**src/rtl/qam_pkg.sv**
```systemverilog
// qam_pkg: baud codes, tick masks, Gray level codes and level helper shared by the QAM mapper
package qam_pkg;
    typedef enum logic [1:0] {
        BAUD_9600  = 2'b00,
        BAUD_19200 = 2'b01,
        BAUD_38400 = 2'b10,
        BAUD_76800 = 2'b11
    } baud_e;
    localparam logic [2:0] TICK_MASK_9600  = 3'b111;
    localparam logic [2:0] TICK_MASK_19200 = 3'b011;
    localparam logic [2:0] TICK_MASK_38400 = 3'b001;
    localparam logic [2:0] TICK_MASK_76800 = 3'b000;
    localparam logic [1:0] GRAY_N3 = 2'b00;
    localparam logic [1:0] GRAY_N1 = 2'b01;
    localparam logic [1:0] GRAY_P1 = 2'b11;
    localparam logic [1:0] GRAY_P3 = 2'b10;

    // tick fires when every phase-counter bit selected by the mask is set
    function automatic logic [2:0] tick_mask(input baud_e baud);
        return baud == BAUD_9600  ? TICK_MASK_9600  :
               baud == BAUD_19200 ? TICK_MASK_19200 :
               baud == BAUD_38400 ? TICK_MASK_38400 : TICK_MASK_76800;
    endfunction

    function automatic logic signed [31:0] gray2_level(input logic [1:0] code, input logic signed [31:0] amp);
        logic signed [31:0] amp3;
        amp3 = (amp <<< 1) + amp;
        return code == GRAY_N3 ? -amp3 :
               code == GRAY_N1 ? -amp  :
               code == GRAY_P1 ?  amp  : amp3;
    endfunction
endpackage

```
**src/rtl/qam_level_lut.sv**
```systemverilog
// qam_level_lut: 2-bit Gray code to signed 32-bit amplitude level
module qam_level_lut
    import qam_pkg::*;
#(
    parameter logic signed [31:0] AMP = 32'sd8192
) (
    input  logic        [1:0]  code,
    output logic signed [31:0] level
);
    assign level = gray2_level(code, AMP);
endmodule

```
**src/rtl/qam_symbol_mapper.sv**
```systemverilog
// qam_symbol_mapper: byte stream to held I/Q QAM levels, one symbol per baud tick of the sample clock
module qam_symbol_mapper
    import qam_pkg::*;
#(
    parameter int                 BPS = 4,
    parameter logic signed [31:0] AMP = 32'sd8192
) (
    input  logic               clk_filter_sample,
    input  logic               rst_n,
    input  logic        [1:0]  baud_rate,
    input  logic        [7:0]  data_in,
    input  logic               data_valid,
    output logic               data_ready,
    output logic signed [31:0] symb_i,
    output logic signed [31:0] symb_q,
    output logic               symb_valid,
    output logic               underrun
);
    localparam logic [3:0] BPS_W = 4'(BPS);

    logic        [2:0]     cnt_q, cnt_d, mask;
    logic        [3:0]     bits_left_q, bits_left_d;
    logic        [7:0]     sreg_q, sreg_d, src;
    logic signed [31:0]    symb_i_q, symb_i_d, symb_q_q, symb_q_d, lvl_i, lvl_q;
    logic                  symb_valid_q, symb_valid_d, underrun_q, underrun_d;
    logic                  tick, have_bits, emit;
    logic        [BPS-1:0] sym;

    assign mask       = tick_mask(baud_e'(baud_rate));
    assign tick       = (cnt_q & mask) == mask;
    assign have_bits  = bits_left_q != 4'd0;
    assign data_ready = !have_bits;
    // an empty shifter on a tick takes the incoming byte directly, so there is no bubble
    assign src        = have_bits ? sreg_q : data_in;
    assign sym        = src[7 -: BPS];
    assign emit       = have_bits || data_valid;

    if (BPS == 4) begin : g_qam16
        qam_level_lut #(.AMP(AMP)) u_lut_i (.code(sym[3:2]), .level(lvl_i));
        qam_level_lut #(.AMP(AMP)) u_lut_q (.code(sym[1:0]), .level(lvl_q));
    end else if (BPS == 2) begin : g_qam4
        assign lvl_i = sym[1] ? AMP : -AMP;
        assign lvl_q = sym[0] ? AMP : -AMP;
    end else begin : g_bad_bps
        $error("qam_symbol_mapper: BPS must be 2 or 4");
    end

    always_comb begin
        cnt_d        = cnt_q + 3'd1;
        sreg_d       = sreg_q;
        bits_left_d  = bits_left_q;
        symb_i_d     = symb_i_q;
        symb_q_d     = symb_q_q;
        symb_valid_d = tick;
        underrun_d   = tick && !emit;
        if (tick) begin
            symb_i_d = emit ? lvl_i : '0;
            symb_q_d = emit ? lvl_q : '0;
            if (emit) begin
                sreg_d      = src << BPS;
                bits_left_d = (have_bits ? bits_left_q : 4'd8) - BPS_W;
            end
        end else if (data_valid && !have_bits) begin
            sreg_d      = data_in;
            bits_left_d = 4'd8;
        end
    end

    always_ff @(posedge clk_filter_sample or negedge rst_n) begin
        if (!rst_n) begin
            cnt_q        <= '0;
            sreg_q       <= '0;
            bits_left_q  <= '0;
            symb_i_q     <= '0;
            symb_q_q     <= '0;
            symb_valid_q <= 1'b0;
            underrun_q   <= 1'b0;
        end else begin
            cnt_q        <= cnt_d;
            sreg_q       <= sreg_d;
            bits_left_q  <= bits_left_d;
            symb_i_q     <= symb_i_d;
            symb_q_q     <= symb_q_d;
            symb_valid_q <= symb_valid_d;
            underrun_q   <= underrun_d;
        end
    end

    assign symb_i     = symb_i_q;
    assign symb_q     = symb_q_q;
    assign symb_valid = symb_valid_q;
    assign underrun   = underrun_q;
endmodule

```
**config.mk**
```make
export PLATFORM = ihp-sg13g2
export DESIGN_NAME = qam_symbol_mapper
export DESIGN_NICKNAME = d
export VERILOG_FILES = /design/src/rtl/qam_pkg.sv /design/src/rtl/qam_level_lut.sv /design/src/rtl/qam_symbol_mapper.sv
export SDC_FILE = /design/constraint.sdc
export NUM_CORES = 1
export LEC_CHECK = 0
export BUFFER_PORTS_ARGS = -buffer_cell sg13g2_buf_1
export CAP_MARGIN = 20
export CORE_MARGIN = 24
export CORE_UTILIZATION = 40
export CTS_CLUSTER_SIZE = 8
export DETAILED_ROUTE_END_ITERATION = 7
export PLACE_DENSITY = 0.73
export SYNTH_ARGS = -nofsm -noshare
export SYNTH_HDL_FRONTEND = slang
export SYNTH_SLANG_ARGS = --single-unit
```
**constraint.sdc**
```tcl
create_clock -name clk_filter_sample -period 1.14 [get_ports clk_filter_sample]
set_input_delay 0.114 -clock clk_filter_sample [delete_from_list [all_inputs] [get_ports clk_filter_sample]]
set_output_delay 0.114 -clock clk_filter_sample [all_outputs]
set_load 0.05 [all_outputs]
```
# Yosys cells after proc, flatten, opt, wreduce, memory -nomap -nowiden
# Cells that the tools add are included.
# Widths: inputs -> output; s select.
# op_classes
n_reduce_logical,11
bitwise,1
n_mux,19
eq_ne,8
add_sub_neg,2
# op_table
operator,n
$mux 32,6
$mux 8,4
$mux 15,2
$mux 4,4
$eq 2x1->1 const B,3
$eq 2x2->1 const B,3
$logic_not 2->1,3
$reduce_bool 4->1,1
$sub 4x3->4 const B,1
$add 3x1->3 const B,1
$and 3x3->3,1
$eq 3x3->1,1
$mux 3,1
$logic_and 1x1->1,2
$logic_not 1->1,2
$mux 2,1
$ne 2x1->1 const B,1
$reduce_and 2->1,1
$reduce_bool 2->1,1
$logic_or 1x1->1,1
$mux 1,1
# totals
elab_cells,48
in_bits,13
reg_bits,81

# Logic depth before layout (Yosys ltp)
# Gate-level depths: netlist of run 1.
# logic_depth
depth_word,8
ltp_mapped,6
mapped_depth_nobuf,5

# By module
# Synthesis of run 1 repeated with hierarchy kept, for this count alone.
# unflattened
cells_unflattened,431
area_unflattened_um2,6945.5
# modules_own_cells
mod,area_each_um2,instances,cells_per_inst
qam_symbol_mapper,6441.1,1,363
qam_level_lut,252.2,2,34

# Worst setup path after synthesis of run 1
# No wires, ideal clock.
# synth_timing
path_kind,register -> register
startpoint,reg bits_left_q[2]
endpoint,reg sreg_q[1]
path_stages_with_launch,7
arrival_ps,861
setup_time_ps,117
period_less_slack_ps,978
slack_ps,162
required_ps,1023
path_cell_list,dfrbpq_1 or2_1 buf_1 inv_1 nand2_1 nor3_1 a21o_1
# synth_via
elab_chain_cells,5
# synth_lines
item,line,text
"start, declared",qam_symbol_mapper.sv:22,"logic [3:0] bits_left_q, bits_left_d;"
"start signal, assigned",qam_symbol_mapper.sv:81,bits_left_q <= bits_left_d;
$reduce_bool 4->1,qam_symbol_mapper.sv:31,assign have_bits = bits_left_q != 4'd0;
$logic_not 1->1,--,
net data_ready,qam_symbol_mapper.sv:13,"output logic data_ready,"
$logic_and 1x1->1,qam_symbol_mapper.sv:63,end else if (data_valid && !have_bits) begin
$reduce_bool 2->1 (no source line),--,
$reduce_and 2->1 (no source line),--,
"end signal, assigned",qam_symbol_mapper.sv:80,sreg_q <= sreg_d;
"end, declared",qam_symbol_mapper.sv:23,"logic [7:0] sreg_q, sreg_d, src;"
# The timed path passes the listed nets, and every way through them passes these cells.
# A chain may end at the register's enable or synchronous reset.

# Worst setup path after layout of run 1
# layout_timing
startpoint,reg bits_left_q[2]
endpoint,out data_ready
# layout_via
elab_chain_cells,2
# layout_lines
item,line,text
$reduce_bool 4->1,qam_symbol_mapper.sv:31,
$logic_not 1->1,qam_symbol_mapper.sv:32,assign data_ready = !have_bits;
"end, declared",qam_symbol_mapper.sv:13,
# Every way passes these cells.

==> results.cfg, run 1 <==
[power_and_ir_drop]
p_leak_uw = 0.168
peakVddDrop_v = 0.00940
p_int_uw = 1760
pwr_density_cell_mw_per_mm2 = 1450
clkPwrFrac = 0.089
p_sw_uw = 1790
p_sw_frac = 0.505
pwr-share-seq = 0.368
power_uw = 3550
power_frac_comb = 0.544

[place]
gp_congestion = 0.561
dp_cells = 186
numPortBuffers = 53
dp_slack_ps = 107
dp_hpwl_mm = 4.28

[die]
dieHeight_um = 122
pin_count = 80
start_util = 0.436
dieArea_mm2 = 0.0149
placementRows = 18
core_area_mm2 = 0.00503
taps = 0
dieWidth_um = 122

[final_layout]
layout.nets = 206
antenna_cells = 0
layout-drive-gt1-share = 0.0628
instances_no_fill = 191
area_growth_pct = 11.6

[detailed_routing]
vias = 913
first_pass_iters = 3
drtIter0Drc = 76
wire_per_inst_um = 25.7
drc = 0
wl_mm = 4.90
vias_per_cell = 4.78
ant_nets = 0

[global_route]
overflow = 0
use_metal2 = 0.0975
grt_pass1_vias = 987
use_metal4 = 0
grt_pass1_wl_mm = 6.93
track_usage = 0.0441
busiest_layer = Metal2
antenna_found_initial = 0
grt_max_degree = 9
grt_util_metal3 = 0.0806

[sta]
rsz0062_at_grt = no
hold_viol_final = 0
fin_setup_tns_ps = 0
drv_fanout = 0
max_slew_margin = 0.907
timing.fmax_mhz = 937
min_period_ps = 1070
worst_slew_pin_slew_ps = 234
timing.final.ws_setup_ps = 73.0
setup_viol = 0
fin_skew_ps = 2.20
period_share = 0.936
finalMaxSlewViolations = 0

[setup_path]
worst_setup_path_end_kind = output pin
cp_max_fo = 5
path_class = reg2out
start_kind = flip-flop
crit_chain = or2_1, buf_1, inv_1, buf_4
cp_top_family = buffers and inverters
cp_slowest_stage_delay_ps = 200
crit_required_ps = 1030
r2r-start = bits_left_q[2]$_DFFE_PN0P_
path_buf_inv = 3
startpoint = bits_left_q[2]$_DFFE_PN0P_
crit_path_top_delay_cell = dfrbpq_1
critPathArrivalTime_ps = 950

[logic_synthesis]
ys_ff_latch = 20
yosys.area_share.simple = 0.0844
netlist_instances = 159
synth-xor-area-share = 0.0397
synthMuxAreaShare = 0.0331
synth.largest_area_cell = dfrbpq_1
synth_comb_area_leader = buffers and inverters
avgSynthCellArea_um2 = 13.8
synth_compound_area_frac = 0.129
yosysSeqAreaShare = 0.447
synth_top_area_frac = 0.447
ys_warn_count = 1
synthTopCellsByArea = dfrbpq_1 (45%), buf_1 (20%), inv_1 (4.0%), o21ai_1 (3.7%), mux2_1 (3.3%)
syn-cell-area_mm2 = 0.00219
synth_ff_type = dfrbpq_1
synth.distinct_cells = 24

[clocking]
clock_path_buffers = 2
cts_buffers = 5
cts_tree = done
cts_root_buf = buf_4
clk_pin_slew_ps = 40
post-cts-setup-buffers = 0
clock_sinks = 20
h-tree-depth = 2
insertion_delay_ps = 190

[outcome]
status = finished clean

[run]
maxCapViolCount = 0

[worst_hold_path]
min_path_type = in2reg
min-delay-start = data_in[2]
==> synthesized netlist by cell type, types with 2 or more instances <==
library cell  number
a21o_2             2
buf_1             60
a22oi_1            4
nand2_1            7
nor3_1             8
a21oi_1            5
nor2_1             2
nand3_1            2
o21ai_1            9
inv_1             16
dfrbpq_1          20
mux2_1             4
a221oi_1           4
xor2_1             5
a21o_1             2
==> through the flow <==
stage	util	hold WS, ps	instance area (um2)
CTS	0.484	109	2440
global placement	0.470	270	2360
floorplan	-	211	2370
finish	0.486	112	2450
global route	0.486	122	2450
detailed placement	0.470	277	2360
==> state kept, by name (all words and copies together) (netlist names) <==
register / cells
symb_valid: 1
symb_q: 3
sreg_q: 8
bits_left_q: 2
symb_i: 2
underrun: 1
cnt_q: 3
==> cell usage in the layout, fill, tap and decap left out, drive strengths merged <==
| cell type | n |
|---|---|
| buf | 70 |
| tielo | 26 |
| dfrbpq | 20 |
| inv | 17 |
| o21ai | 9 |
| nor3 | 8 |
| nand2 | 7 |
| a21oi | 5 |
| xor2 | 5 |
| a22oi | 4 |
| mux2 | 4 |
| a221oi | 4 |
| a21o | 4 |
| nor2 | 3 |
| nand3 | 2 |
| or2 | 1 |
| and2 | 1 |
| xnor2 | 1 |
==> layer usage <==
| metal | up-vias | routed length (um) |
|---|---|---|
| Metal2 | 396 | 2250 |
| Metal1 | 509 | - |
| Metal5 | - | 0 |
| Metal4 | 0 | 24 |
| Metal3 | 8 | 2630 |
==> logic make-up after synthesis <==
| family | Yosys count |
|---|---|
| other cells | 1 |
| mux | 4 |
| buf+inv | 80 |
| flops | 20 |
| xor+xnor | 6 |
| compound gates | 26 |
| simple gates | 22 |
==> what timing repair did <==
action	in CTS	in global routing
hold buffers	0	0
hold endpoints to repair	0	0
gates resized for setup	1	3
endpoints found under the setup margin	1	4
==> path summary, 6_finish.rpt <==
check,endpoint,slack [ps],depth (start not counted)
setup / recovery,data_ready,70,4
hold / removal,sreg_q[2]$_DFFE_PN0P_,110,3
setup reg to reg,sreg_q[1]$_DFFE_PN0P_,130,6
hold reg to reg,symb_q[14]$_DFFE_PN0P_,280,2
max in group asynchronous,symb_q[13]$_DFFE_PN0P_,640,2
min in group asynchronous,sreg_q[3]$_DFFE_PN0P_,200,1
==> worst min-delay path, cell delays in order <==
cell	delay [ps]
buf_1	70
nand3_1	40
o21ai_1	40
==> area by class of cell <==
cell class              count  area [um2]
clock buffers               5        72.6
flip-flops and latches     20         980
fillers                   319        2580
inverters                  17        94.3
multi-input cells          58         628
tie cells                  26         189
repair buffers             65         483
==> power by group through the flow <==
stage / registers (uW) / clock network [uW] / logic (uW)
finish: 1300 / 315 / 1930
global route: 1320 / 347 / 2040
CTS: 1310 / 320 / 1940
detailed placement: 1320 / 0 / 1930
global placement: 1310 / 0 / 1910
floorplan: 1460 / 0 / 1540
No activity file was read; power rests on OpenSTA's default activity.
==> run 2, diff against run 1 <==
--- a/config.mk
+++ b/config.mk
@@ -9,6 +9,7 @@
 export CAP_MARGIN = 20
 export CORE_MARGIN = 24
 export CORE_UTILIZATION = 40
+export CTS_BUF_LIST = sg13g2_buf_4
 export CTS_CLUSTER_SIZE = 8
 export DETAILED_ROUTE_END_ITERATION = 7
 export PLACE_DENSITY = 0.73
==> constraint.sdc (replaced) <==
create_clock -name clk_filter_sample -period 1.14 [get_ports clk_filter_sample]
set_input_delay 0.114 -clock clk_filter_sample [delete_from_list [all_inputs] [get_ports clk_filter_sample]]
set_output_delay 0.114 -clock clk_filter_sample [all_outputs]
set_load 0.005 [all_outputs]
==> run 2 against run 1 <==
Utilization down 0.50 points. Fmax up 0.80%. Cell count down 1.0%. Worst hold slack better by 5.4 ps. Combinational power down 57%. Register-to-register slack worse by 50 ps. First-iteration DRC count down 11%. Clock power about the same. Clock skew up 0.63 ps. Largest power group is now registers. Highest routed layer unchanged.
==> results.cfg, run 2 (synthesis results as in run 1) <==
[outcome]
status = finished clean

[power_and_ir_drop]
p_leak_uw = 0.171
peakVddDrop_v = 0.00490
power_frac_comb = 0.342
pwr-share-seq = 0.530
pwr_density_cell_mw_per_mm2 = 1010
clkPwrFrac = 0.128
p_int_uw = 1740
p_sw_frac = 0.292
p_sw_uw = 716

[global_route]
overflow = 0
antenna_found_initial = 0
use_metal2 = 0.0972
use_metal4 = 0
grt_pass1_vias = 1008
track_usage = 0.0446
grt_max_degree = 9
busiest_layer = Metal2
grt_util_metal3 = 0.0825
grt_pass1_wl_mm = 7.03

[detailed_routing]
first_pass_iters = 4
wire_per_inst_um = 25.7
drtIter0Drc = 68
vias_per_cell = 4.94
wl_mm = 4.86
drc = 0
vias = 934
ant_nets = 0

[die]
dieHeight_um = 122
core_area_mm2 = 0.00503
pin_count = 80
taps = 0
dieWidth_um = 122
placementRows = 18
start_util = 0.436
dieArea_mm2 = 0.0149

[place]
dp_cells = 184
gp_congestion = 0.557
numPortBuffers = 53
dp_hpwl_mm = 4.23
dp_slack_ps = 113

[worst_hold_path]
min_path_type = in2reg

[clocking]
cts_root_buf = buf_4
clock_path_buffers = 2
cts_buffers = 5
h-tree-depth = 2
clock_sinks = 20
cts-resized-gates = 0
cts_tree = done
ctsHoldBuffers = 0
clk_pin_slew_ps = 40
insertion_delay_ps = 190
post-cts-setup-buffers = 0

[setup_path]
cp_max_fo = 8
crit_path_top_delay_cell = dfrbpq_1
crit_chain = o21ai_1, a21o_2, buf_1, buf_1, nand2_1, o21ai_1
critPathArrivalTime_ps = 1120
path_class = reg2reg
crit_required_ps = 1200
cp_slowest_stage_delay_ps = 190
start_kind = flip-flop
worst_setup_path_end_kind = flip-flop

[final_layout]
largest_register_ff_count = 8
top_register = sreg_q
layout.nets = 204
fillCellCount = 307
area_growth_pct = 10.4
instances_no_fill = 189
layout_commonest_cell = buf_1
layout-drive-gt1-share = 0.0476
antenna_cells = 0
most-common-layout-cells = buf_1 (63), tielo (26), dfrbpq_1 (20)

[sta]
timing.fmax_mhz = 945
finalMaxSlewViolations = 0
fin_setup_tns_ps = 0
drv_fanout = 0
worst_slew_pin_slew_ps = 224
max_slew_margin = 0.911
rsz0062_at_grt = no
hold_viol_final = 0
fin_skew_ps = 2.83
whs_ps = 118
min_period_ps = 1060
setup_viol = 0
period_share = 0.929
timing.final.ws_setup_ps = 81.5

[run]
maxCapViolCount = 0
==> run 2: critical path, delay by kind of cell, from the launching register on <==
family | cells | cell delay, ps
AND/OR/NAND/NOR | 1 | 80
buffers and inverters | 2 | 340
AO/OA/AOI/OAI | 3 | 310
flip-flops | 1 | 190
==> run 2: cell type report <==
type | count | area (um2) | share of cell area
repair buffers | 63 | 457 | 0.189
clock buffers | 5 | 72.6 | 0.0300
tie cells | 26 | 189 | 0.0780
flip-flops and latches | 20 | 980 | 0.405
multi-input cells | 58 | 628 | 0.259
inverters | 17 | 94.3 | 0.0390
==> run 2: metrics by stage <==
step	cell area [um2]	utilization	total power [uW]
floorplan	2370	-	1910
global placement	2350	0.467	2140
detailed placement	2350	0.467	2160
CTS	2420	0.481	2470
global route	2420	0.481	2640
finish	2420	0.481	2450
==> run 2: worst paths after layout <==
check                                             from                     end  slack (ps)  cells past startpoint
worst max-delay path                cnt_q[2]$_DFF_PN0_  symb_i[14]$_DFFE_PN0P_          80                      6
worst min register to register  symb_q[14]$_DFFE_PN0P_  symb_q[14]$_DFFE_PN0P_         290                      2
min in group asynchronous                        rst_n   sreg_q[3]$_DFFE_PN0P_         190                      1
worst min-delay path                        data_in[2]   sreg_q[2]$_DFFE_PN0P_         120                      3
worst max register to register      cnt_q[2]$_DFF_PN0_  symb_i[14]$_DFFE_PN0P_          80                      6
max in group asynchronous                        rst_n  symb_i[30]$_DFFE_PN0P_         650                      2
==> run 2: power groups by stage <==
stage                     Combinational, uW  Sequential, uW  Clock, uW
after floorplan                         576            1330          0
after global placement                  837            1310          0
after detailed placement                850            1310          0
after CTS                               852            1300        321
after global routing                    964            1320        353
final                                   838            1300        314
==> run 2: routing by layer <==
layer / share of wire / routed length, um / vias up
Metal2: 0.45 / 2190 / 416
Metal5: 0 / 0 / -
Metal4: 0.0097 / 47 / 0
Metal3: 0.54 / 2620 / 11
Metal1: - / - / 507
==> run 3, diff against run 2 <==
--- a/config.mk
+++ b/config.mk
@@ -7,12 +7,11 @@
 export LEC_CHECK = 0
 export BUFFER_PORTS_ARGS = -buffer_cell sg13g2_buf_1
 export CAP_MARGIN = 20
-export CORE_MARGIN = 24
-export CORE_UTILIZATION = 40
+export CORE_UTILIZATION = 30
 export CTS_BUF_LIST = sg13g2_buf_4
 export CTS_CLUSTER_SIZE = 8
 export DETAILED_ROUTE_END_ITERATION = 7
-export PLACE_DENSITY = 0.73
+export PLACE_DENSITY = 0.57
 export SYNTH_ARGS = -nofsm -noshare
 export SYNTH_HDL_FRONTEND = slang
 export SYNTH_SLANG_ARGS = --single-unit
==> run 3 against run 2 <==
Setup slack better by 54 ps. Fmax grew 5.4%. Critical path depth down 1. Cell count stayed put. Global-route usage shrank 0.43 points. Sequential power about the same. Wire length down 11%. Utilization down 14 points. Power down 1.3%. Critical endpoint is now sreg_q[7]$_DFFE_PN0P_. Largest cell class unchanged. Largest power group unchanged.
==> results.cfg, run 3 (synthesis results as in run 1) <==
[sta]
drv_fanout = 0
fin_setup_tns_ps = 0
period_share = 0.881
timing.fmax_mhz = 996
finalMaxSlewViolations = 0
setup_viol = 0
rsz0062_at_grt = no
worst_slew_pin_slew_ps = 229
hold_viol_final = 0
min_period_ps = 1000
max_slew_margin = 0.909
fin_skew_ps = 3.62

[detailed_routing]
vias_per_cell = 4.58
ant_nets = 0
first_pass_iters = 3
wire_per_inst_um = 22.9
wl_mm = 4.32
vias = 866
drc = 0
drtIter0Drc = 28

[die]
taps = 0
placementRows = 22
core_area_mm2 = 0.00707
dieHeight_um = 120
dieArea_mm2 = 0.0145
pin_count = 80
start_util = 0.310
dieWidth_um = 120

[setup_path]
cp_max_fo = 8
start_kind = flip-flop
crit_required_ps = 1170
critPathArrivalTime_ps = 1040
path_class = reg2reg
worst_setup_path_end_kind = flip-flop

[clocking]
insertion_delay_ps = 180
cts_buffers = 5
ctsHoldBuffers = 0
clock_path_buffers = 2
post-cts-setup-buffers = 0
cts_tree = done
clk_pin_slew_ps = 40
h-tree-depth = 2
cts-resized-gates = 0
cts_root_buf = buf_4
clock_sinks = 20

[power_and_ir_drop]
power_frac_comb = 0.338
peakVddDrop_v = 0.00517
p_int_uw = 1740
pwr_density_cell_mw_per_mm2 = 997
power_uw = 2420
pwr-share-seq = 0.536
p_sw_uw = 682
p_leak_uw = 0.298
p_sw_frac = 0.282
clkPwrFrac = 0.126

[final_layout]
antenna_cells = 0
layout.nets = 204
top_register = sreg_q
layout_commonest_cell = buf_1
largest_register_ff_count = 8
layout-drive-gt1-share = 0.0635
final_area_mm2 = 0.00243
most-common-layout-cells = buf_1 (60), tielo (26), dfrbpq_1 (20)
area_growth_pct = 10.7

[global_route]
use_metal4 = 0
overflow = 0
grt_pass1_wl_mm = 6.29
grt_pass1_vias = 940
grt_max_degree = 9
busiest_layer = Metal2
antenna_found_initial = 0
grt_util_metal3 = 0.0709
track_usage = 0.0403
use_metal2 = 0.0924

[run]
maxCapViolCount = 0

[place]
placed_area_mm2 = 0.00235
dp_hpwl_mm = 3.69
gp_congestion = 0.488
numPortBuffers = 53

[worst_hold_path]
min_path_type = in2reg

[outcome]
status = finished clean
-- run 3: cell type report --
| class | instances | area (um2) |
|---|---|---|
| Clock buffer | 5 | 72.6 |
| Fill cell | 467 | 4640 |
| Inverter | 17 | 94.3 |
| Multi-Input combinational cell | 58 | 628 |
| Sequential cell | 20 | 980 |
| Tie cell | 26 | 189 |
| Timing Repair Buffer | 63 | 463 |
-- run 3: power by group through the flow --
stage                     combinational [uW]  clock [uW]  sequential [uW]
after floorplan                          576           0             1330
after global placement                   822           0             1310
after detailed placement                 828           0             1310
after CTS                                829         316             1300
after global routing                     932         339             1310
final                                    818         305             1300
-- run 3: per-stage QoR --
stage	hold WS, ps	setup slack (ps)	instances	utilization
floorplan	211	229	184	-
global placement	273	203	184	0.333
detailed placement	276	169	184	0.333
CTS	115	140	189	0.343
global route	130	37.4	189	0.343
finish	124	136	189	0.343
-- run 3: worst paths after layout --
kind / slack (ps) / end / from / cells past startpoint
min in group asynchronous: 290 / cnt_q[2]$_DFF_PN0_ / rst_n / 1
max in group asynchronous: 650 / symb_i[14]$_DFFE_PN0P_ / rst_n / 2
worst min register to register: 280 / symb_i[14]$_DFFE_PN0P_ / symb_i[14]$_DFFE_PN0P_ / 2
worst min-delay path: 120 / sreg_q[2]$_DFFE_PN0P_ / data_in[2] / 3
worst max register to register: 140 / sreg_q[7]$_DFFE_PN0P_ / cnt_q[0]$_DFF_PN0_ / 5
worst max-delay path: 140 / sreg_q[7]$_DFFE_PN0P_ / cnt_q[0]$_DFF_PN0_ / 5
-- run 3: critical path, cell delays in order, from the launching register on --
cell and delay, ps:
dfrbpq_1 220, a21oi_1 50, a21o_2 170, inv_2 90, mux2_1 180, a221oi_1 140
-- run 3: routing by layer --
layer	part of all wire	vias up	wire length (um)
Metal1	-	505	-
Metal2	0.50	361	2180
Metal3	0.50	0	2140
Metal4	0	0	0
Metal5	0	-	0
